===== config.mk =====
export PLATFORM = asap7
export DESIGN_NAME = fsw_monitor
export DESIGN_NICKNAME = d
export VERILOG_FILES = /design/src/rtl/fsw_monitor.sv
export SDC_FILE = /design/constraint.sdc
export NUM_CORES = 1
export LEC_CHECK = 0
export BUFFER_PORTS_ARGS = -buffer_cell BUFx3_ASAP7_75t_R
export CAP_MARGIN = 20
export CORE_MARGIN = 1
export CORE_UTILIZATION = 53
export CORNER = BC
export CTS_BUF_LIST = BUFx16f_ASAP7_75t_R
export CTS_CLUSTER_DIAMETER = 50
export DETAILED_ROUTE_END_ITERATION = 7
export PLACE_DENSITY = 0.73
export SETUP_SLACK_MARGIN = 20.0
export SLEW_MARGIN = 15
export SYNTH_ARGS = -nofsm -noshare
export SYNTH_HDL_FRONTEND = slang
export SYNTH_SLANG_ARGS = --single-unit

===== constraint.sdc =====
# times in ps, capacitances in fF
create_clock -name clk -period 270 [get_ports clk]
set_clock_uncertainty 20 [all_clocks]
set_input_delay 13.5 -clock clk [delete_from_list [all_inputs] [get_ports clk]]
set_output_delay 13.5 -clock clk [all_outputs]
set_load 1 [all_outputs]

===== src/rtl/fsw_monitor.sv =====
// Receive-side checker for the fsw/fsw_bar switching clock pair: measures period, high time and phase, and reports lock and sticky errors.
// Optional build macro FSW_MON_TOL_EN accepts +/-1 cycle on each measurement instead of an exact match.
module fsw_monitor #(
  parameter int unsigned CNT_W      = 8,
  parameter int unsigned EXP_PERIOD = 10,
  parameter int unsigned EXP_HIGH   = 2,
  parameter int unsigned EXP_PHASE  = 5,
  parameter int unsigned LOCK_N     = 4
) (
  input  logic             clk,
  input  logic             reset,
  input  logic             fsw,
  input  logic             fsw_bar,
  input  logic             err_clr,
  output logic [CNT_W-1:0] period_out,
  output logic [CNT_W-1:0] high_out,
  output logic [CNT_W-1:0] phase_out,
  output logic             meas_valid,
  output logic             locked,
  output logic             overlap_err,
  output logic             fmt_err,
  output logic             stall_err
);

  localparam logic [CNT_W-1:0] CNT_MAX = '1;
  localparam int unsigned      GOOD_W  = $clog2(LOCK_N + 1);

  typedef enum logic {ST_WAIT, ST_MEAS} state_t;

  state_t            state_q, state_d;
  logic              fsw_d_q, fsw_bar_d_q;
  logic [CNT_W-1:0]  per_cnt_q, per_cnt_d;
  logic [CNT_W-1:0]  hi_cnt_q, hi_cnt_d;
  logic [CNT_W-1:0]  hi_cap_q, hi_cap_d;
  logic [CNT_W-1:0]  ph_cap_q, ph_cap_d;
  logic [GOOD_W-1:0] good_cnt_q, good_cnt_d;
  logic [CNT_W-1:0]  period_q, period_d;
  logic [CNT_W-1:0]  high_q, high_d;
  logic [CNT_W-1:0]  phase_q, phase_d;
  logic              valid_q, valid_d;
  logic              locked_q, locked_d;
  logic              overlap_q, overlap_d;
  logic              fmt_q, fmt_d;
  logic              stall_q, stall_d;

  logic rise, fall, bar_rise, stall, meas_good, fmt_set;

  function automatic logic in_range(input logic [CNT_W-1:0] v, input int unsigned e);
`ifdef FSW_MON_TOL_EN
    int d;
    d = int'(v) - int'(e);
    return (d >= -1) && (d <= 1);
`else
    return v == CNT_W'(e);
`endif
  endfunction

  always_comb begin
    rise     = fsw & ~fsw_d_q;
    fall     = ~fsw & fsw_d_q;
    bar_rise = fsw_bar & ~fsw_bar_d_q;

    per_cnt_d = rise ? CNT_W'(1) : ((per_cnt_q == CNT_MAX) ? per_cnt_q : per_cnt_q + 1'b1);
    hi_cnt_d  = rise ? CNT_W'(1) : ((fsw && hi_cnt_q != CNT_MAX) ? hi_cnt_q + 1'b1 : hi_cnt_q);
    hi_cap_d  = fall ? hi_cnt_q : hi_cap_q;
    // Non-zero ph_cap marks that this period's first fsw_bar rise is already recorded.
    ph_cap_d  = rise ? '0 : ((bar_rise && ph_cap_q == '0) ? per_cnt_q : ph_cap_q);

    stall     = (per_cnt_q == CNT_MAX) && !rise;
    meas_good = in_range(per_cnt_q, EXP_PERIOD) && in_range(hi_cap_q, EXP_HIGH) &&
                in_range(ph_cap_q, EXP_PHASE) && (ph_cap_q != '0);

    state_d    = state_q;
    period_d   = period_q;
    high_d     = high_q;
    phase_d    = phase_q;
    valid_d    = 1'b0;
    good_cnt_d = good_cnt_q;
    fmt_set    = 1'b0;

    case (state_q)
      ST_WAIT: begin
        if (rise) state_d = ST_MEAS;
      end
      ST_MEAS: begin
        if (rise) begin
          period_d = per_cnt_q;
          high_d   = hi_cap_q;
          phase_d  = ph_cap_q;
          valid_d  = 1'b1;
          if (meas_good) begin
            if (good_cnt_q != GOOD_W'(LOCK_N)) good_cnt_d = good_cnt_q + 1'b1;
          end else begin
            fmt_set    = 1'b1;
            good_cnt_d = '0;
          end
        end
      end
      default: state_d = ST_WAIT;
    endcase

    if (stall) begin
      state_d    = ST_WAIT;
      good_cnt_d = '0;
    end

    // Lock tracks the saturated good-period count, so every clear of good_cnt also drops lock.
    locked_d  = (good_cnt_d == GOOD_W'(LOCK_N));
    overlap_d = (fsw & fsw_bar) | (overlap_q & ~err_clr);
    fmt_d     = fmt_set | (fmt_q & ~err_clr);
    stall_d   = stall | (stall_q & ~err_clr);
  end

  always_ff @(posedge clk) begin
    if (reset) begin
      state_q     <= ST_WAIT;
      fsw_d_q     <= 1'b0;
      fsw_bar_d_q <= 1'b0;
      per_cnt_q   <= '0;
      hi_cnt_q    <= '0;
      hi_cap_q    <= '0;
      ph_cap_q    <= '0;
      good_cnt_q  <= '0;
      period_q    <= '0;
      high_q      <= '0;
      phase_q     <= '0;
      valid_q     <= 1'b0;
      locked_q    <= 1'b0;
      overlap_q   <= 1'b0;
      fmt_q       <= 1'b0;
      stall_q     <= 1'b0;
    end else begin
      state_q     <= state_d;
      fsw_d_q     <= fsw;
      fsw_bar_d_q <= fsw_bar;
      per_cnt_q   <= per_cnt_d;
      hi_cnt_q    <= hi_cnt_d;
      hi_cap_q    <= hi_cap_d;
      ph_cap_q    <= ph_cap_d;
      good_cnt_q  <= good_cnt_d;
      period_q    <= period_d;
      high_q      <= high_d;
      phase_q     <= phase_d;
      valid_q     <= valid_d;
      locked_q    <= locked_d;
      overlap_q   <= overlap_d;
      fmt_q       <= fmt_d;
      stall_q     <= stall_d;
    end
  end

  assign period_out  = period_q;
  assign high_out    = high_q;
  assign phase_out   = phase_q;
  assign meas_valid  = valid_q;
  assign locked      = locked_q;
  assign overlap_err = overlap_q;
  assign fmt_err     = fmt_q;
  assign stall_err   = stall_q;

endmodule


==> impl_metrics.toml <==
[sta]
min_period_over_period_pct = 82.6
minimum_clock_period_ps = 223
finalSetupViolCount = 0
max_clock_freq_ghz = 4.48
final_max_slew_viol_count = 0
timing.max_slew.rel_slack_pct = 68.0
rsz0062_at_grt = "no"
final_number_of_hold_violating_endpoints = 0
fin_tns_setup_ps = 0
hold-worst-slack_ps = 1.82
tightest_slew_ps = 102

[clocking]
cts_max_level = 3
clock_tree.buffer_depth = 2
clk_pin_slew_ps = 9
numCtsBuffers = 9
later_pin_clock_latency_in_the_skew_report_ps = 37
cts.sinks = 67
cts-root-buf = "BUFx16f"
cts_tree = "done"

[floorplan]
fp.dieW_um = 10.8
floorplan.rows = 32
die_y_um = 10.8
initial_core_util_pct = 54.0
placeableCoreArea_um2 = 75.6
floorplan.io_pins = 34
die_area_um2 = 116

[finish]
final_instance_count_excl_fillers = 411
finalNetCount = 347
filler_cell_count = 382
n_antenna_cell = 0
syn_to_final_growth_pct = 20.1
most-common-layout-cells = "DFFHQNx1, INVx1, OA211x2, BUFx3, NAND2x1"
layout-drive-gt1-share_pct = 38.0
layout_commonest_cell = "DFFHQNx1"

[logic_synthesis]
synth_simple_gate_area_share_pct = 21.9
mappedNetlistArea_um2 = 40.8
synth_comb_area_leader = "simple AND/OR/NAND/NOR gates"
yosys.area_share.adder_pct = 0
ys_dominant_reg_cell = "DFFHQNx1"
synth-compound-area-share_pct = 18.6
synth_xor_xnor_area_share_pct = 2.39
synth_warnings = 1
synthesis.area_per_instance_um2 = 0.135
post_synthesis_cells = 302
synth_cell_types = 31
synth_nets = 307
synth-seq-area-share_pct = 47.8
async_reset_ff_share_pct = 0
synth.ff_latch_count = 67

[min_path]
hp-class = "primary input to flop"
min_delay_worst_endpoint = "fsw_d_q$_SDFF_PP0_"
hp-start = "fsw"
worst_hold_path.num_cells = 4

[power_and_ir_drop]
switching_power_uw = 225
p_comb_share_pct = 7.1
irDropWorstVdd_mv = 8.58
clock_power_share_pct = 53.7
cellLeakagePower_uw = 0.0327
power.total_uw = 1030
p_int_uw = 809
power.share.sequential_pct = 39.2
switching_share_pct = 21.7
cellPowerDensity_mw_per_mm2 = 21100

[detailed_routing]
ant_nets = 0
detailedRoute.firstIterationViolations = 110
drc = 0
via_per_inst = 6.40
detailroute.via_count = 2630
routed_wirelength_um = 649
detail_route.first_pass.iterations = 3
post_drt_wl_per_cell_um = 1.58

[critical_path]
timing.critical_path.arrival_ps = 229
r2r_setup_slack_ps = 47
timing.reg2reg.worst_path_depth = 5
worst-setup-path-type = "flop to flop"
end_kind = "flop"
r2r-end = "locked$_SDFF_PP0_"
critical_path.cell_chain = "AND4x1, AND5x1, AND4x1, AND5x2, OA211x2"
crit_top_cell = "AND4x1"
critical_path.n_buffers_inverters = 0
reg2reg_from = "per_cnt_q[6]$_SDFFE_PP0N_"
largest_stage_delay_worst_path_ps = 54
critPathLaunchType = "flop"
cpLargestDelayFamily = "simple AND/OR/NAND/NOR gates"
crit_path_top_delay_cell = "DFFHQNx1"
cp_max_fo = 7
crit_required_ps = 276

[placed_design]
dp_cells = 382
placement.io_buffers = 33
dp_hpwl_um = 469
finalWeightedCongestion = 0.518

[global_routing]
grt_usage_pct = 7.50
vias_in_the_first_global_route = 2364
grt_start_max_net_pins = 38
globalRouteOverflowTotal = 0
grt_pass1_wl_um = 1080

[flow_run]
drv.max_cap_violation_count = 0

[run_status]
outcome = "finished, final reports clean"
[routing by layer]
metal,GRT usage [%],vias to the layer above,share of wire [%],routed length (um)
M6,0,0,0,0
M2,18.3,1403,45,291
M7,0,-,0,0
M4,2.64,25,8.5,55
M5,3.78,0,3.7,24
M1,-,1086,-,-
M3,12.5,116,43,277
[flip-flops by register name, summed over array words and instances, names as in the netlist]
name         flops
hi_cap_q         8
high_out         8
hi_cnt_q         8
locked           1
phase_out        8
overlap_err      1
period_out       8
good_cnt_q       3
fsw_d_q          1
state_q          1
fmt_err          1
meas_valid       1
per_cnt_q        8
ph_cap_q         8
fsw_bar_d_q      1
stall_err        1
[worst reg2reg max path, delay by kind of cell, from the launching register on]
| kind | cells | stage delay (ps) |
|---|---|---|
| AND/OR/NAND/NOR | 4 | 117 |
| flip-flops | 1 | 54 |
| AO/OA/AOI/OAI | 1 | 22 |
[area by class of cell]
type,instances,area (um2),area share (%)
Clock buffer,11,3.53,7.19
Clock inverter,5,0.350,0.713
Inverter,49,2.14,4.37
Multi-Input combinational cell,166,17.5,35.8
Sequential cell,67,19.5,39.8
Tap cell,64,1.87,3.80
Timing Repair Buffer,49,4.10,8.35
[synth_stat cells (7+ instances only)]
library cell | count | area share (%)
OR2x2 | 11 | 2.4
AND3x1 | 8 | 1.7
NAND2x1 | 25 | 5.4
DFFHQNx1 | 67 | 48
AND4x1 | 7 | 1.7
INVx1 | 49 | 5.2
OR3x1 | 19 | 4.1
BUFx2 | 17 | 3.0
OAI21x1 | 8 | 2.3
AND2x2 | 8 | 1.7
AOI21x1 | 12 | 3.4
OA211x2 | 36 | 10
[what timing repair did]
action,CTS,global route
hold endpoints to repair,11,0
gates resized for setup,0,0
hold buffers,13,0
setup buffers,0,0
[worst max-delay path by stage]
stage	start	end	slack, ps	cells past startpoint
6_report	per_cnt_q[6]$_SDFFE_PP0N_	locked$_SDFF_PP0_	47	5
5_1_grt	per_cnt_q[6]$_SDFFE_PP0N_	locked$_SDFF_PP0_	44	5
4_1_cts	per_cnt_q[6]$_SDFFE_PP0N_	locked$_SDFF_PP0_	49	5
3_5_place_dp	per_cnt_q[6]$_SDFFE_PP0N_	locked$_SDFF_PP0_	47	5
3_3_place_gp	per_cnt_q[6]$_SDFFE_PP0N_	locked$_SDFF_PP0_	48	5
2_1_floorplan	per_cnt_q[5]$_SDFFE_PP0N_	good_cnt_q[2]$_SDFF_PP0_	54	6
[power by group through the flow]
stage / logic, uW / clock network (uW) / registers (uW)
2_1_floorplan: 55.0 / 0 / 411
3_3_place_gp: 69.4 / 0 / 414
3_5_place_dp: 69.8 / 0 / 414
4_1_cts: 74.2 / 559 / 406
5_1_grt: 77.9 / 571 / 405
6_report: 73.8 / 555 / 405
[cell families (layout without fill, tap and decap cells)]
family,after synthesis,after routing
buffers and inverters,69,114
AO/OA/AOI/OAI,65,65
XOR/XNOR,6,6
AND/OR/NAND/NOR,95,95
flip-flops,67,67
[per-stage QoR]
| step | util [%] | area, um2 | setup WS [ps] |
|---|---|---|---|
| after floorplan | - | 40.8 | 54.0 |
| after global placement | 58.5 | 44.2 | 47.9 |
| after detailed placement | 58.5 | 44.2 | 46.6 |
| after CTS | 64.9 | 49.1 | 48.5 |
| after global routing | 64.9 | 49.1 | 43.6 |
| final | 64.9 | 49.1 | 46.9 |
Power figures use the tool's default switching activity.
